This run uses the IHP SG13G2 PDK with a modified .lib file. The gates' delay, capacitance and power values were changed, so the results differ from those of the original IHP SG13G2. The other PDK files (.lef, .gds, wire RC) are unchanged.

===== config.mk =====
export PLATFORM = ihp-sg13g2
export DESIGN_NAME = rc_envelope_vca
export DESIGN_NICKNAME = d
export VERILOG_FILES = /design/src/rtl/rc_envelope_vca.sv
export SDC_FILE = /design/constraint.sdc
export NUM_CORES = 1
export LEC_CHECK = 0
export CORE_UTILIZATION = 30
export DETAILED_ROUTE_END_ITERATION = 8
export DONT_BUFFER_PORTS = 1
export LIB_FILES = /design/modified/sg13g2_stdcell_typ_1p20V_25C.lib
export SLEW_MARGIN = 5
export SYNTH_ARGS = -nofsm -noshare
export SYNTH_HDL_FRONTEND = slang
export SYNTH_SLANG_ARGS = --single-unit

===== constraint.sdc =====
create_clock -name clk -period 8.8 [get_ports clk]
set_input_delay 0.88 -clock clk [delete_from_list [all_inputs] [get_ports clk]]
set_output_delay 0.88 -clock clk [all_outputs]
set_load 0.03 [all_outputs]

===== src/rtl/rc_envelope_vca.sv =====
// Attack/hold/release envelope generator driving a VCA on a 16-bit signed audio stream.
// All state advances only on the audio sample strobe; reset overrides everything.
module rc_envelope_vca #(
    parameter int ATTACK_SHIFT  = 4,
    parameter int RELEASE_SHIFT = 8,
    parameter int ENV_MAX       = 32767
) (
    input  logic               clk,
    input  logic               I_RST,
    input  logic               audio_clk_en,
    input  logic               gate,
    input  logic signed [15:0] in,
    output logic signed [15:0] out,
    output logic [15:0]        env,
    output logic               busy
);

    localparam logic [1:0] S_IDLE    = 2'd0;
    localparam logic [1:0] S_ATTACK  = 2'd1;
    localparam logic [1:0] S_HOLD    = 2'd2;
    localparam logic [1:0] S_RELEASE = 2'd3;

    localparam logic [15:0] ENV_MAX_W = 16'(ENV_MAX);

    logic [1:0]         state_q, state_d;
    logic [15:0]        env_q, env_d;
    logic signed [15:0] out_q, out_d;
    logic               busy_q, busy_d;

    // Exponential approach to full scale; the +1 guarantees ENV_MAX is reached.
    function automatic logic [15:0] attack_step(input logic [15:0] e);
        logic [16:0] gap;
        logic [16:0] nxt;
        gap = (e >= ENV_MAX_W) ? 17'd0 : {1'b0, ENV_MAX_W - e};
        nxt = {1'b0, e} + (gap >> ATTACK_SHIFT) + 17'd1;
        return (nxt >= {1'b0, ENV_MAX_W}) ? ENV_MAX_W : nxt[15:0];
    endfunction

    function automatic logic [15:0] release_step(input logic [15:0] e);
        logic [15:0] dec;
        dec = (e >> RELEASE_SHIFT) + 16'd1;
        return (e <= dec) ? 16'd0 : e - dec;
    endfunction

    // Signed sample times unsigned gain, floored back to Q15.
    function automatic logic signed [15:0] scale(input logic signed [15:0] x,
                                                 input logic [15:0]        e);
        logic signed [32:0] p;
        p = $signed({{17{x[15]}}, x}) * $signed({17'd0, e});
        return 16'(p >>> 15);
    endfunction

    always_comb begin
        state_d = state_q;
        case (state_q)
            S_IDLE:    if (gate) state_d = S_ATTACK;
            S_ATTACK:  if (!gate) state_d = S_RELEASE;
                       else if (env_q == ENV_MAX_W) state_d = S_HOLD;
            S_HOLD:    if (!gate) state_d = S_RELEASE;
            S_RELEASE: if (gate) state_d = S_ATTACK;
                       else if (env_q == 16'd0) state_d = S_IDLE;
            default:   state_d = S_IDLE;
        endcase

        env_d = env_q;
        case (state_d)
            S_ATTACK:  env_d = attack_step(env_q);
            S_RELEASE: env_d = release_step(env_q);
            default:   env_d = env_q;
        endcase

        // Gain uses the envelope as it was before this sample's update.
        out_d  = scale(in, env_q);
        busy_d = (state_d != S_IDLE);
    end

    always_ff @(posedge clk) begin
        if (I_RST) begin
            state_q <= S_IDLE;
            env_q   <= 16'd0;
            out_q   <= 16'sd0;
            busy_q  <= 1'b0;
        end else if (audio_clk_en) begin
            state_q <= state_d;
            env_q   <= env_d;
            out_q   <= out_d;
            busy_q  <= busy_d;
        end
    end

    assign out  = out_q;
    assign env  = env_q;
    assign busy = busy_q;

endmodule


===== ihp-sg13g2_excerpts/config.mk =====
# Some lines of ihp-sg13g2/config.mk
# A value set with ?= is a default, which the design's own settings replace.
export DONT_USE_CELLS += \
sg13g2_lgcp_1 \
sg13g2_sighold \
sg13g2_slgcp_1 \
sg13g2_dfrbp_2
export MIN_ROUTING_LAYER    ?= Metal2
export MAX_ROUTING_LAYER    ?= Metal5

===== ihp-sg13g2_excerpts/tech.lef =====
# Some lines of ihp-sg13g2/lef/sg13g2_tech.lef
LAYER Metal1
  TYPE ROUTING ;
  DIRECTION HORIZONTAL ;
  PITCH 0.42 ;
  WIDTH 0.16 ;
END Metal1
LAYER Metal2
  TYPE ROUTING ;
  DIRECTION VERTICAL ;
  PITCH 0.48 ;
  WIDTH 0.20 ;
END Metal2
LAYER Metal3
  TYPE ROUTING ;
  DIRECTION HORIZONTAL ;
  PITCH 0.42 ;
  WIDTH 0.20 ;
END Metal3
LAYER Metal4
  TYPE ROUTING ;
  DIRECTION VERTICAL ;
  PITCH 0.48 ;
  WIDTH 0.20 ;
END Metal4
LAYER Metal5
  TYPE ROUTING ;
  DIRECTION HORIZONTAL ;
  PITCH 0.42 ;
  WIDTH 0.20 ;
END Metal5
# Some lines of ihp-sg13g2/lef/sg13g2_stdcell.lef
SITE CoreSite
  CLASS CORE ;
  SIZE 0.48 BY 3.78 ;
END CoreSite

===== ihp-sg13g2_excerpts/setRC.tcl =====
# Some lines of ihp-sg13g2/setRC.tcl
# kohm/um and pF/um, for estimates until the routed wires are extracted.
set_layer_rc -layer Metal2 -resistance 2.53519E-03 -capacitance 1.69121E-04
set_layer_rc -layer Metal3 -resistance 1.54329E-03 -capacitance 1.82832E-04
set_layer_rc -layer Metal4 -resistance 6.31424E-04 -capacitance 1.66454E-04
set_layer_rc -layer Metal5 -resistance 6.84051E-04 -capacitance 8.57431E-05
set_wire_rc -signal -resistance 2.07259E-03 -capacitance 1.73072E-04
set_wire_rc -clock -resistance 2.48603E-03 -capacitance 1.44812E-04

===== ihp-sg13g2_excerpts/modified/cells.lib =====
/* modified .lib (not the original values) */
/* Excerpt of the modified library that the flow read. It holds, for a selection of cell families,
   the type with the most instances after synthesis (run 1). Some cells of the worst setup path
   after layout (run 1) are included. Delay tables are given for some arcs of that path, cut to the
   rows and columns near its slews and loads. Where several tables fit an arc's edges, the slowest
   sets its delay; tables that set no delay on this path are left out. Further tables are examples,
   with their first few index points only. Other cells, attributes and tables are omitted. */
/* /design/modified/sg13g2_stdcell_typ_1p20V_25C.lib (modified) */
library (sg13g2_stdcell_typ_1p20V_25C) {
  delay_model : table_lookup;
  capacitive_load_unit (1,pf);
  leakage_power_unit : "1pW";
  time_unit : "1ns";
  voltage_unit : "1V";
  nom_voltage : 1.2;
  power_lut_template (POWER_7x7ds1) {
    variable_1 : input_transition_time;
    variable_2 : total_output_net_capacitance;
  }
  lu_table_template (TIMING_DELAY_7x7ds1) {
    variable_1 : input_net_transition;
    variable_2 : total_output_net_capacitance;
  }
  cell (sg13g2_a21oi_1) {
    area : 9.072;
    cell_leakage_power : 72.1205;
    pin (Y) {
      direction : "output";
      function : "!((A1*A2)+B1)";
      max_capacitance : 0.3;
    }
    pin (A1) {
      direction : "input";
      capacitance : 0.00334545;
    }
    pin (A2) {
      direction : "input";
      capacitance : 0.00338493;
    }
    pin (B1) {
      direction : "input";
      capacitance : 0.0031949;
    }
  }
  cell (sg13g2_a221oi_1) {
    area : 14.5152;
    pin (Y) {
      direction : "output";
      function : "!((A1*A2)+(B1*B2)+C1)";
      max_capacitance : 0.3;
      timing () {
        related_pin : "B2";
        timing_sense : negative_unate;
        timing_type : combinational;
        when : "(A1 * !A2 * B1 * !C1)";
        cell_rise (TIMING_DELAY_7x7ds1) {
          index_1 ("0.0186, 0.0966, 0.174, 0.3294");
          index_2 ("0.001, 0.0234");
          values ( \
            "0.119143, 0.340659", \
            "0.151256, 0.374725", \
            "0.174813, 0.404419", \
            "0.210965, 0.461748" \
          );
        }
      }
    }
    pin (A1) {
      direction : "input";
      capacitance : 0.00329287;
    }
    pin (A2) {
      direction : "input";
      capacitance : 0.00333274;
    }
    pin (B1) {
      direction : "input";
      capacitance : 0.00324623;
    }
    pin (B2) {
      direction : "input";
      capacitance : 0.00335285;
    }
    pin (C1) {
      direction : "input";
      capacitance : 0.00317005;
    }
  }
  cell (sg13g2_and2_1) {
    area : 9.072;
    cell_leakage_power : 89.4465;
    pin (X) {
      direction : "output";
      function : "(A*B)";
      max_capacitance : 0.3;
      timing () {
        related_pin : "A";
        timing_sense : positive_unate;
        timing_type : combinational;
        cell_rise (TIMING_DELAY_7x7ds1) {
          index_1 ("0.0186, 0.0966, 0.174");
          index_2 ("0.001, 0.0234, 0.039");
          values ( \
            "0.0430934, 0.0878033, 0.11621", \
            "0.0640167, 0.109359, 0.137717", \
            "0.0777472, 0.123627, 0.152131" \
          );
        }
      }
    }
    pin (A) {
      direction : "input";
      capacitance : 0.00241543;
    }
    pin (B) {
      direction : "input";
      capacitance : 0.00240931;
    }
  }
  cell (sg13g2_buf_1) {
    area : 7.2576;
    cell_leakage_power : 121.349;
    pin (X) {
      direction : "output";
      function : "A";
      max_capacitance : 0.3;
      timing () {
        related_pin : "A";
        timing_sense : positive_unate;
        timing_type : combinational;
        cell_rise (TIMING_DELAY_7x7ds1) {
          index_1 ("0.0186, 0.0966, 0.174");
          index_2 ("0.001, 0.0234, 0.039");
          values ( \
            "0.0501979, 0.116468, 0.16048", \
            "0.083804, 0.15072, 0.194804", \
            "0.104826, 0.172487, 0.216486" \
          );
        }
      }
    }
    pin (A) {
      direction : "input";
      capacitance : 0.00264817;
    }
  }
  cell (sg13g2_dfrbpq_1) {
    area : 48.9888;
    cell_leakage_power : 316.52;
    pin (Q) {
      direction : "output";
      function : "IQ";
      max_capacitance : 0.3;
      timing () {
        related_pin : "CLK";
        timing_sense : non_unate;
        timing_type : rising_edge;
        cell_rise (TIMING_DELAY_7x7ds1) {
          index_1 ("0.0186, 0.0966, 0.174");
          index_2 ("0.001, 0.0234");
          values ( \
            "0.107855, 0.152874", \
            "0.133779, 0.179194", \
            "0.151491, 0.196822" \
          );
        }
      }
    }
    pin (CLK) {
      direction : "input";
      capacitance : 0.00368367;
    }
    pin (D) {
      direction : "input";
      capacitance : 0.00188809;
    }
    pin (RESET_B) {
      direction : "input";
      capacitance : 0.00676526;
    }
    ff (IQ,IQN) {
      clear : "RESET_B'";
      clocked_on : "CLK";
      next_state : "D";
    }
  }
  cell (sg13g2_inv_1) {
    area : 5.4432;
    cell_leakage_power : 42.2121;
    pin (Y) {
      direction : "output";
      function : "!(A)";
      max_capacitance : 0.3;
      timing () {
        related_pin : "A";
        timing_sense : negative_unate;
        timing_type : combinational;
        cell_rise (TIMING_DELAY_7x7ds1) {
          index_1 ("0.0186, 0.0966");
          index_2 ("0.001, 0.0234, 0.039");
          values ( \
            "0.0180969, 0.0747093, 0.112761", \
            "0.0350534, 0.112094, 0.151661" \
          );
        }
      }
    }
    pin (A) {
      direction : "input";
      capacitance : 0.00286745;
    }
  }
  cell (sg13g2_mux2_1) {
    area : 18.144;
    cell_leakage_power : 157.657;
    pin (X) {
      direction : "output";
      function : "(!S*A0)+(S*A1)";
      max_capacitance : 0.3;
      timing () {
        related_pin : "A0";
        timing_sense : positive_unate;
        timing_type : combinational;
        cell_fall (TIMING_DELAY_7x7ds1) {
          index_1 ("0.0186, 0.0966, 0.174");
          index_2 ("0.001, 0.0234");
          values ( \
            "0.079692, 0.140725", \
            "0.105602, 0.167529", \
            "0.125231, 0.189018" \
          );
        }
      }
    }
    pin (A0) {
      direction : "input";
      capacitance : 0.00305861;
    }
    pin (A1) {
      direction : "input";
      capacitance : 0.00317307;
    }
    pin (S) {
      direction : "input";
      capacitance : 0.00555534;
    }
  }
  cell (sg13g2_nand2_1) {
    area : 7.2576;
    cell_leakage_power : 73.121;
    pin (Y) {
      direction : "output";
      function : "!(A*B)";
      max_capacitance : 0.3;
      internal_power () {
        related_pin : "B";
        rise_power (POWER_7x7ds1) {
          index_1 ("0.0186, 0.0966, 0.174");
          index_2 ("0.001, 0.0234, 0.039");
          values ( \
            "0.00151534, 0.00162995, 0.00161078", \
            "0.00139683, 0.0015242, 0.00152824", \
            "0.00148721, 0.0014763, 0.00150512" \
          );
        }
      }
    }
    pin (A) {
      direction : "input";
      capacitance : 0.00265506;
    }
    pin (B) {
      direction : "input";
      capacitance : 0.00273987;
    }
  }
  cell (sg13g2_nand3_1) {
    area : 9.072;
    pin (Y) {
      direction : "output";
      function : "!(A*B*C)";
      max_capacitance : 0.3;
      timing () {
        related_pin : "C";
        timing_sense : negative_unate;
        timing_type : combinational;
        cell_fall (TIMING_DELAY_7x7ds1) {
          index_1 ("0.3294, 0.6408, 1.263");
          index_2 ("0.001, 0.0234");
          values ( \
            "0.0912043, 0.218617", \
            "0.113759, 0.274074", \
            "0.141427, 0.359418" \
          );
        }
      }
    }
    pin (A) {
      direction : "input";
      capacitance : 0.00264939;
    }
    pin (B) {
      direction : "input";
      capacitance : 0.00276873;
    }
    pin (C) {
      direction : "input";
      capacitance : 0.00274084;
    }
  }
  cell (sg13g2_nor2_1) {
    area : 7.2576;
    cell_leakage_power : 77.9481;
    pin (Y) {
      direction : "output";
      function : "!(A+B)";
      max_capacitance : 0.3;
    }
    pin (A) {
      direction : "input";
      capacitance : 0.00386166;
    }
    pin (B) {
      direction : "input";
      capacitance : 0.00370721;
    }
  }
  cell (sg13g2_nor2b_1) {
    area : 9.072;
    pin (Y) {
      direction : "output";
      function : "!(A+!B_N)";
      max_capacitance : 0.3;
      timing () {
        related_pin : "B_N";
        timing_sense : positive_unate;
        timing_type : combinational;
        cell_fall (TIMING_DELAY_7x7ds1) {
          index_1 ("0.0186, 0.0966, 0.174");
          index_2 ("0.001, 0.0234");
          values ( \
            "0.0359465, 0.0688806", \
            "0.0563175, 0.0899719", \
            "0.0689629, 0.103216" \
          );
        }
      }
    }
    pin (A) {
      direction : "input";
      capacitance : 0.00371282;
    }
    pin (B_N) {
      direction : "input";
      capacitance : 0.00287773;
    }
  }
  cell (sg13g2_o21ai_1) {
    area : 9.072;
    cell_leakage_power : 119.042;
    pin (Y) {
      direction : "output";
      function : "!((A1+A2)*B1)";
      max_capacitance : 0.3;
      timing () {
        related_pin : "A2";
        timing_sense : negative_unate;
        timing_type : combinational;
        cell_fall (TIMING_DELAY_7x7ds1) {
          index_1 ("0.174, 0.3294");
          index_2 ("0.001, 0.0234");
          values ( \
            "0.0632279, 0.166028", \
            "0.0758535, 0.205136" \
          );
        }
      }
      internal_power () {
        related_pin : "B1";
        rise_power (POWER_7x7ds1) {
          index_1 ("0.0186, 0.0966, 0.174");
          index_2 ("0.001, 0.0234, 0.039");
          values ( \
            "0.00177792, 0.00231708, 0.00230907", \
            "0.00161691, 0.00206929, 0.0021102", \
            "0.00177258, 0.00191743, 0.00206058" \
          );
        }
      }
    }
    pin (A1) {
      direction : "input";
      capacitance : 0.00445045;
    }
    pin (A2) {
      direction : "input";
      capacitance : 0.00440959;
    }
    pin (B1) {
      direction : "input";
      capacitance : 0.00423671;
    }
  }
  cell (sg13g2_or2_1) {
    area : 9.072;
    cell_leakage_power : 114.895;
    pin (X) {
      direction : "output";
      function : "(A+B)";
      max_capacitance : 0.3;
    }
    pin (A) {
      direction : "input";
      capacitance : 0.00298719;
    }
    pin (B) {
      direction : "input";
      capacitance : 0.00277952;
    }
  }
  cell (sg13g2_or3_2) {
    area : 14.5152;
    pin (X) {
      direction : "output";
      function : "(A+B+C)";
      max_capacitance : 0.6;
      timing () {
        related_pin : "C";
        timing_sense : positive_unate;
        timing_type : combinational;
        cell_fall (TIMING_DELAY_7x7ds1) {
          index_1 ("0.0186, 0.0966, 0.174");
          index_2 ("0.001, 0.0468");
          values ( \
            "0.085347, 0.138189", \
            "0.102617, 0.155348", \
            "0.118386, 0.171616" \
          );
        }
      }
    }
    pin (A) {
      direction : "input";
      capacitance : 0.00312868;
    }
    pin (B) {
      direction : "input";
      capacitance : 0.00305106;
    }
    pin (C) {
      direction : "input";
      capacitance : 0.00290002;
    }
  }
  cell (sg13g2_tiehi) {
    area : 7.2576;
    cell_leakage_power : 37.1623;
    pin (L_HI) {
      direction : "output";
      function : "1";
    }
  }
  cell (sg13g2_xnor2_1) {
    area : 14.5152;
    cell_leakage_power : 136.337;
    pin (Y) {
      direction : "output";
      function : "!(A^B)";
      max_capacitance : 0.3;
      timing () {
        related_pin : "B";
        timing_sense : positive_unate;
        timing_type : combinational;
        when : "A";
        cell_fall (TIMING_DELAY_7x7ds1) {
          index_1 ("0.0186, 0.0966, 0.174");
          index_2 ("0.001, 0.0234");
          values ( \
            "0.0503579, 0.114233", \
            "0.0727706, 0.138335", \
            "0.0873236, 0.153698" \
          );
        }
      }
      internal_power () {
        related_pin : "B";
        rise_power (POWER_7x7ds1) {
          index_1 ("0.0186, 0.0966, 0.174");
          index_2 ("0.001, 0.0234, 0.039");
          values ( \
            "0.00556826, 0.00554512, 0.00541879", \
            "0.00533223, 0.00544258, 0.00541577", \
            "0.00533613, 0.00545234, 0.00541385" \
          );
        }
      }
    }
    pin (A) {
      direction : "input";
      capacitance : 0.00702724;
    }
    pin (B) {
      direction : "input";
      capacitance : 0.00636039;
    }
  }
}

# results with the modified .lib
---- Word level (Yosys, flattened, before mapping) ----
Index checks and enable logic that the tools add are counted.
storage, ports and cells
  register bits ........................... 35
  input port bits ......................... 20
  output and inout port bits .............. 33
  logic and storage cells ................. 35
operators by class
  magnitude comparators ................... 3
  equal/unequal tests ..................... 6
  add/sub/neg operators ................... 5
  multiplexer cells ....................... 11
  reduce and logical (&&, ||, !) cells .... 5
  multipliers ............................. 1
operators with widths
  cell                    count
  $mux 16                 3
  $pmux 16 s2             1
  $mul 16x17->31          1
  $add 16x12->17          1
  $add 17x1->17 const B   1
  $ge 17x15->1 const B    1
  $eq 16x15->1 const B    1
  $ge 16x15->1 const B    1
  $le 16x9->1             1
  $logic_not 16->1        1
  $sub 15x16->16 const A  1
  $sub 16x9->16           1
  $mux 2                  6
  $add 8x1->9 const B     1
  $pmux 2 s4              1
  $eq 2x2->1 const B      3
  $eq 2x1->1 const B      2
  $reduce_bool 2->1       2
  $logic_not 2->1         1
  $reduce_and 2->1        1

---- Depth between registers and ports, before layout ----
Gate-level depths: netlist (run 1).
  depth after elaboration ................. 7
  gate-level depth with buffers ........... 35
  depth with buffers taken out ............ 27

---- Worst setup path before layout (run 1) ----
OpenSTA, ideal clock, no wires.
  kind .................................... in2reg
  start ................................... input port in[2]
  end ..................................... register out_q[12] (netlist: out[12])
  slack ................................... 4.493 ns
  library setup time ...................... 0.086 ns
  buffers on the path ..................... 4
  cell stages on the path ................. 31
  arrival time ............................ 4.221 ns
  required time ........................... 8.714 ns
  path through ............................ buf_8 nand4_1 a21oi_2 nand4_1 buf_1 a21o_1 a221oi_1 a21oi_2 a22oi_1 nor2b_1 a21o_1 buf_2 or3_1 o21ai_1 a221oi_1 a21oi_2 a21o_1 a221oi_1 or3_2 a221oi_1 nand4_1 buf_8 a21o_2 a21oi_2 nor3_1 o21ai_1 o21ai_1 a221oi_1 o21ai_1 xnor2_1 a21oi_2
between the ends
  word-level cells in the longest chain between the ends .. 1
ends and longest elaborated chain
  item                    RTL line  text
  start: declaration      12        input logic signed [15:0] in,
  $mul 16x17->31          49        p = $signed({{17{x[15]}}, x}) * $signed({17'd0, e});
  end signal: assignment  86        out_q <= out_d;
  end: declaration        27        logic signed [15:0] out_q, out_d;
No other way between the ends.
A chain may end at the register's enable or synchronous reset.

---- Final worst setup path (run 1) ----
  start ................................... input port in[9]
  end ..................................... register out_q[12] (netlist: out[12])
Same word-level chain as after synthesis.

---- Cells and area after synthesis (run 1), for the excerpt's cell types ----
instances and area
  library cell      count  area of all instances (sq um)
  nand2_1           410    2975.6
  xnor2_1           343    4978.7
  o21ai_1           257    2331.5
  nor2_1            206    1495.1
  a21oi_1           187    1696.5
  buf_1             116    841.9
  and2_1            87     789.3
  inv_1             84     457.2
  or2_1             72     653.2
  nand3_1           67     607.8
  nor2b_1           48     435.5
  a221oi_1          38     551.6
  dfrbpq_1          35     1714.6
  mux2_1            14     254.0
  or3_2             2      29.0
  tiehi             1      7.3
  other types (21)  551    7039.3
  total             2518   26858.0

---- Slew, load and delay along the final worst setup path (run 1) ----
Extracted parasitics: loads include the wires, and delays are computed at the effective capacitance, not at the whole load.
launch
  kind .................................... in2reg
  arrival at the input port ............... 0.8800 ns
arcs
  library cell    pins    transitions  wire delay to the input (ns)  input transition (ns)  load (pF)  arc delay (ns)
  nor2b_1         B_N->Y  fall->fall   0.0068                        0.0136                 0.0104     0.0484
  mux2_1          A0->X   fall->fall   0.0000                        0.0268                 0.0055     0.0947
  a221oi_1        B1->Y   fall->rise   0.0000                        0.0336                 0.0407     0.5035
  nand3_1         C->Y    rise->fall   0.0016                        0.6149                 0.0146     0.2076
  a221oi_1        B2->Y   fall->rise   0.0002                        0.1482                 0.0038     0.1955
  or4_1           D->X    rise->rise   0.0000                        0.1377                 0.0045     0.0682
  a21o_2          B1->X   rise->rise   0.0000                        0.0194                 0.0140     0.0848
  a22oi_1         B1->Y   rise->fall   0.0001                        0.0513                 0.0195     0.1454
  or2_1           B->X    fall->fall   0.0003                        0.1499                 0.0138     0.0995
  o21ai_1         A1->Y   fall->rise   0.0001                        0.0354                 0.0070     0.0966
  a221oi_1        C1->Y   rise->fall   0.0001                        0.0908                 0.0267     0.1410
  a21oi_2         A2->Y   fall->rise   0.0013                        0.2102                 0.0101     0.1453
  [2 not listed]  n/a     n/a          n/a                           n/a                    n/a        n/a
  or3_2           C->X    fall->fall   0.0003                        0.1397                 0.0135     0.1258
  a221oi_1        B2->Y   fall->rise   0.0002                        0.0329                 0.0034     0.1492
  nand4_1         D->Y    rise->fall   0.0000                        0.1256                 0.0382     0.3070
  a21o_2          A2->X   fall->fall   0.0012                        0.3224                 0.0082     0.2572
  a21oi_2         A1->Y   fall->rise   0.0001                        0.0478                 0.0215     0.1264
  nor3_1          B->Y    rise->fall   0.0003                        0.1241                 0.0050     0.0454
  o21ai_1         A2->Y   fall->rise   0.0000                        0.0285                 0.0193     0.1612
  o21ai_1         A2->Y   rise->fall   0.0002                        0.1830                 0.0062     0.0884
  a221oi_1        A1->Y   fall->rise   0.0001                        0.0538                 0.0174     0.2962
  o21ai_1         A1->Y   rise->fall   0.0004                        0.3034                 0.0070     0.1221
  xnor2_1         B->Y    fall->fall   0.0000                        0.0766                 0.0080     0.0873
  a21oi_2         A2->Y   fall->rise   0.0001                        0.0463                 0.0027     0.0730
at the end point
  arrival time ............................ 4.8252 ns
  required time ........................... 8.8977 ns
  slack ................................... 4.0725 ns

# results with the modified .lib
==> run metrics, run 1 <==
ant diodes=0; flip-flop and latch area=approximately 1700 um^2; Reg2Reg Depth=30; power share of the sequential group=0.119; Initial DRC Count=927; nets=~2500; delay-heaviest family, CP=compound AO/OA/AOI/OAI gates; MaxCap Viol Count=0; status=completed; Synth area leader=xnor2_1; Sw Ratio=0.565; Worst Hold Class=register to register; skew final=6.66 ps; Setup WS post-layout=4070 ps; LEAKAGE=about 2600 nW; leading cell type in the layout, fill and taps excluded=nand2_1; FF-to-FF Start=env[3]; initial antenna violation count=0; Die X-Extent=between 300 and 400 um; most frequent cells in the layout=nand2_1, xnor2_1, o21ai_1, nor2_1, a21oi_1; Clk Latency, worst-skew pair=190 ps; global route overflow=0; maximum vdd ir drop=10.1 mV; flops & latches, synth=35; warnings from Yosys=1; tapcell count=0; clk root buf=buf_16; CTS Buffer Depth=2; Psw=~0.0014 W; ANT nets after route=0; Post-CTS Resized=0; first-pass GRT wire length=96.0 mm; Initial Utilization=0.305; wire length per cell=25.0 um; CP most frequent cell=a221oi_1; Slew @ Worst Pin=about 700 ps; Slowest-stage cell, CP=a221oi_1; final setup vio count=0; hold depth=2; Die Y=about 330 um; Worst setup EP type=register; clock share of power=0.113; largest cells by area after synthesis=xnor2_1, nand2_1, o21ai_1; Max-slew headroom=0.726; top cell type's share of synthesized area=0.185; startpoint types=primary input; H-Tree Depth=3; RSZ-0062 raised after global routing=no; setup bufs post-CTS=0; hold_sp=state_q[0]; total CTS buffers=9; internal power=0.00107 W; Crit Path Max Fanout=24; Peak Freq=approximately 0.21 GHz; sequential element share of the synthesized area=0.0638; CTS tree=done; vias=15900; vias in the first global route=15100; pwr dens=95.0 nW/um^2; mean area per synthesized cell=around 11 um^2; WP buf/inv=0; Via density=6.47; min Tclk post-route=4730 ps; Die Footprint=112000 um^2; GP Congestion=around 0.46; Post-CTS Hold Fix Bufs=0; io pins=53; dpl hpwl=roughly 50 mm; Worst EP arrival=4830 ps; CP required=8900 ps; post-synthesis cell type count=37; share of layout cells above drive strength 1=0.0203; Critical R2R Capture=out[12]; Hold Crit Endpoint=state_q[0]; final worst-path cycle share=0.537; Buffers on Ports=0; Area Overhead vs Synth=-3.42%; gr usage total=0.0708; reg2reg setup slack=4100 ps; CTS sink count=35; peak per-stage delay on the critical path=500 ps; Layout Utilization=0.295; Synth Cell Area=around 27000 um^2; Post-Syn Instances=2518; post-place setup slack=around 3900 ps; kind of critical path=primary input to register; combinational fraction of design power=0.768; clock-pin slew on the worst setup and hold paths=around 20 ps; multi-input logic area=22300 um^2; fin. max-slew vios=0; final wirelength=61.5 mm; max-fanout violation count=0; Final Hold Violating Endpoints=0; area of the core=88000 um^2; TritonRoute pass-1 iters=6; main flop type after synthesis=dfrbpq_1; largest net degree at the start of global routing=36; setup tns final=0 ps; DRC=0; Fillers=6188; row count=78
==> how the worst max path moves through the flow <==
| stage | from | endpoint | slack (ps) | depth (start not counted) |
|---|---|---|---|---|
| 2_1_floorplan | in[2] | out[12] | 4490 | 31 |
| 3_3_place_gp | in[6] | out[12] | 3920 | 27 |
| 3_5_place_dp | in[9] | out[12] | 3890 | 26 |
| 4_1_cts | env[3] | out[12] | 4070 | 30 |
| 5_1_grt | env[3] | out[12] | 3560 | 30 |
| 6_report | in[9] | out[12] | 4070 | 26 |
==> per-stage QoR <==
stage / hold slack [ps] / area, um^2 / power, W / std cells
after global routing: 273 / 25900 / 0.00271 / 2461
after CTS: 260 / 25900 / 0.00246 / 2461
after detailed placement: 256 / 25500 / 0.00217 / 2447
final: 254 / 25900 / 0.00247 / 2461
after global placement: 251 / 25500 / 0.00215 / 2447
after floorplan: 243 / 27100 / 0.00194 / 2552
==> Yosys cell counts (4+ instances only) <==
| master | count |
|---|---|
| a21o_1 | 48 |
| buf_2 | 40 |
| or3_1 | 11 |
| and3_1 | 18 |
| a221oi_1 | 38 |
| a22oi_1 | 63 |
| nand2b_1 | 57 |
| and4_1 | 13 |
| buf_8 | 30 |
| nor3_1 | 42 |
| nand4_1 | 41 |
| and2_1 | 87 |
| mux2_1 | 14 |
| nand2_2 | 11 |
| or2_1 | 72 |
| nor2_1 | 206 |
| buf_16 | 5 |
| or4_1 | 4 |
| xnor2_1 | 343 |
| nor4_1 | 9 |
| buf_4 | 18 |
| inv_1 | 84 |
| a21oi_2 | 16 |
| nand3b_1 | 9 |
| xor2_1 | 109 |
| nand3_1 | 67 |
| a21oi_1 | 187 |
| nand2_1 | 410 |
| dfrbpq_1 | 35 |
| o21ai_1 | 257 |
| buf_1 | 116 |
| nor2b_1 | 48 |
==> registers in the layout, summed over array words and instances (netlist names) <==
name     count
env         16
out         16
state_q      2
busy         1
==> cells by family (layout without fill, tap and decap cells) <==
group / after synthesis / after routing / share of synthesized area
muxes: 14 / 14 / 0.00946
buffers and inverters: 296 / 205 / 0.107
AOI/OAI and AO/OA: 612 / 612 / 0.229
DFF: 35 / 35 / 0.0638
xor gates and xnor gates: 452 / 452 / 0.244
other: 1 / 35 / 0.000270
and+or+nand+nor: 1108 / 1108 / 0.346
==> power by group through the flow <==
stage / clock, W / combinational (W) / sequential, W
after floorplan: 0 / 0.00166 / 0.000282
after global placement: 0 / 0.00185 / 0.000298
after detailed placement: 0 / 0.00187 / 0.000298
after CTS: 0.000281 / 0.00188 / 0.000296
after global routing: 0.000289 / 0.00212 / 0.000299
final: 0.000279 / 0.00189 / 0.000292
==> metal layers <==
| layer | GRT usage | up-vias | wire length [um] |
|---|---|---|---|
| Metal1 | - | 8230 | - |
| Metal2 | 0.172 | 7223 | 31600 |
| Metal3 | 0.114 | 467 | 26900 |
| Metal4 | 0.00235 | 11 | 2860 |
| Metal5 | 0 | - | 101 |
==> worst min-delay path, stage by stage (launching register included) <==
cell and delay (ps):
dfrbpq_1 140, nand2_1 30, a21oi_1 60
==> area by class of cell <==
type / instances / area share
multi-input cells: 2186 / 0.858
inverters: 87 / 0.0185
flip-flops and latches: 35 / 0.0661
tie cells: 35 / 0.00979
clock buffers: 14 / 0.0185
repair buffers: 104 / 0.0291
No activity file was read; power rests on OpenSTA's default activity.
==> run 2, diff against run 1 <==
==> constraint.sdc (replaced) <==
create_clock -name clk -period 4.4 [get_ports clk]
set_input_delay 0.44 -clock clk [delete_from_list [all_inputs] [get_ports clk]]
set_output_delay 0.44 -clock clk [all_outputs]
set_load 0.03 [all_outputs]
# results with the modified .lib
==> run 2 against run 1 <==
  * Via count increased by 0.36%
  * Flip-flop and latch count unchanged
  * Clock skew increased by 0.65 ps
  * Critical endpoint is now env[7]
  * Critical path type is now register to register
  * Hold slack improved by 0.78 ps
  * Worst setup slack got worse by 3700 ps
  * Die area unchanged
  * Routed wire length increased by 0.35%
  * First-iteration DRC count increased by 1.7%
==> run metrics, run 2 (synthesized netlist as in run 1, its figures left out) <==
status=completed; Area Overhead vs Synth=-1.88%; Max-slew headroom=0.851; total CTS buffers=9; largest net degree at the start of global routing=36; max-fanout violation count=0; wire length per cell=24.6 um; Slew @ Worst Pin=about 370 ps; Post-CTS Hold Fix Bufs=0; TritonRoute pass-1 iters=5; dpl hpwl=50.6 mm; Setup crit end=env[7]; FF-to-FF Start=env[5]; kind of critical path=register to register; area of the core=88000 um^2; Final Hold Violating Endpoints=0; MaxCap Viol Count=0; startpoint types=register; CTS Buffer Depth=2; Crit Path Max Fanout=8; ANT nets after route=0; gr usage total=0.0710; tapcell count=0; final worst-path cycle share=0.917; clock share of power=0.112; Peak Freq=0.248 GHz; CP most frequent cell=a21oi_1; DRC=0; reg2reg setup slack=between 300 and 400 ps; initial antenna violation count=0; Die Footprint=roughly 110000 um^2; Worst EP arrival=4090 ps; power share of the sequential group=0.117; leading cell type in the layout, fill and taps excluded=nand2_1; combinational fraction of design power=0.771; Buffers on Ports=0; row count=78; H-Tree Depth=3; clock-pin slew on the worst setup and hold paths=approximately 30 ps; Fillers=approximately 6200; min Tclk post-route=4030 ps; Worst setup EP type=register; Via density=6.38; CTS tree=done; Initial DRC Count=943; Setup WS post-layout=367 ps; clk root buf=buf_16; CP Launch Point=env[5]; Slowest-stage cell, CP=a21oi_1; global route overflow=0; Initial Utilization=0.305; pwr dens=between 150 and 200 nW/um^2; Critical R2R Capture=env[7]; Die Y=334 um; GP Congestion=0.469; nets=2524; io pins=53; LEAKAGE=2560 nW; final wirelength=61.7 mm; post-place setup slack=77.8 ps; Reg2Reg Depth=29; peak per-stage delay on the critical path=260 ps; ant diodes=0; fin. max-slew vios=0; final setup vio count=0; internal power=0.00218 W; vias in the first global route=~15000; setup tns final=0 ps; Worst Hold Class=register to register; skew final=7.31 ps; Psw=0.00284 W; most frequent cells in the layout=nand2_1, xnor2_1, o21ai_1, nor2_1, a21oi_1; vias=16000; Die X-Extent=334 um; CP required=4460 ps; maximum vdd ir drop=between 6 and 7 mV; Clk Latency, worst-skew pair=190 ps; first-pass GRT wire length=slightly below 100 mm; Sw Ratio=0.566; share of layout cells above drive strength 1=0.0291; CTS sink count=35
[run 2: cell count changes in the layout (fill, tap and decap cells not counted)]
cell,before,now
buf_1,104,134
buf_8,0,1
a21oi_2,16,19
a21o_1,48,47
dfrbpq_2,0,2
inv_2,3,4
buf_4,5,7
dfrbpq_1,35,33
inv_1,84,83
a21o_2,3,4
a21oi_1,187,184
buf_2,0,13
[run 2: timing repair]
action,in CTS,in global routing
setup endpoints to repair,0,14
gates resized for setup,0,20
hold endpoints to repair,0,0
setup buffers,0,17
[run 2: worst min path at each step]
stage                     cells past startpoint  startpoint    endpoint
final                                         2  state_q[0]  state_q[0]
after global routing                          1       I_RST      env[9]
after CTS                                     2  state_q[0]  state_q[0]
after detailed placement                      2  state_q[0]  state_q[0]
after global placement                        2  state_q[0]  state_q[0]
after floorplan                               2      out[0]      out[0]
[run 2: per-layer routing]
metal	wire length (um)	up-vias	global-route usage
Metal5	81	-	0
Metal4	3220	7	0.00212
Metal3	26600	450	0.111
Metal2	31900	7205	0.178
Metal1	-	8326	-
[run 2: cell type report]
type | count | area (um^2) | area share
clock buffer | 14 | 481 | 0.0182
inverter | 87 | 481 | 0.0182
multi-input combinational | 2186 | 22300 | 0.845
sequential | 35 | 1720 | 0.0652
tie | 35 | 254 | 0.00964
timing repair buffer | 150 | 1140 | 0.0434
[run 2: power by group through the flow]
stage                     Clock, W  Combinational [W]  Sequential, W
after floorplan                  0            0.00332       0.000564
final                     0.000560            0.00387       0.000587
after detailed placement         0            0.00380       0.000596
after global placement           0            0.00376       0.000596
after global routing      0.000584            0.00432       0.000599
after CTS                 0.000568            0.00382       0.000593
[run 2: per-stage QoR]
step / instances / utilization / power (W) / hold slack [ps] / cell area (um^2)
after global routing: 2507 / 0.299 / 0.00550 / 261 / 26400
after detailed placement: 2476 / 0.292 / 0.00440 / 255 / 25700
after CTS: 2490 / 0.297 / 0.00498 / 260 / 26200
after floorplan: 2552 / - / 0.00388 / 243 / 27100
final: 2507 / 0.299 / 0.00502 / 255 / 26400
after global placement: 2476 / 0.292 / 0.00435 / 250 / 25700
[run 2: worst max-delay path: cells and delay by family, from the launching register on]
kind | cells | cell delay, ps
AOI/OAI and AO/OA | 14 | 2160
buffers and inverters | 7 | 860
DFF | 1 | 220
and+or+nand+nor | 7 | 590
xor gates and xnor gates | 1 | 80
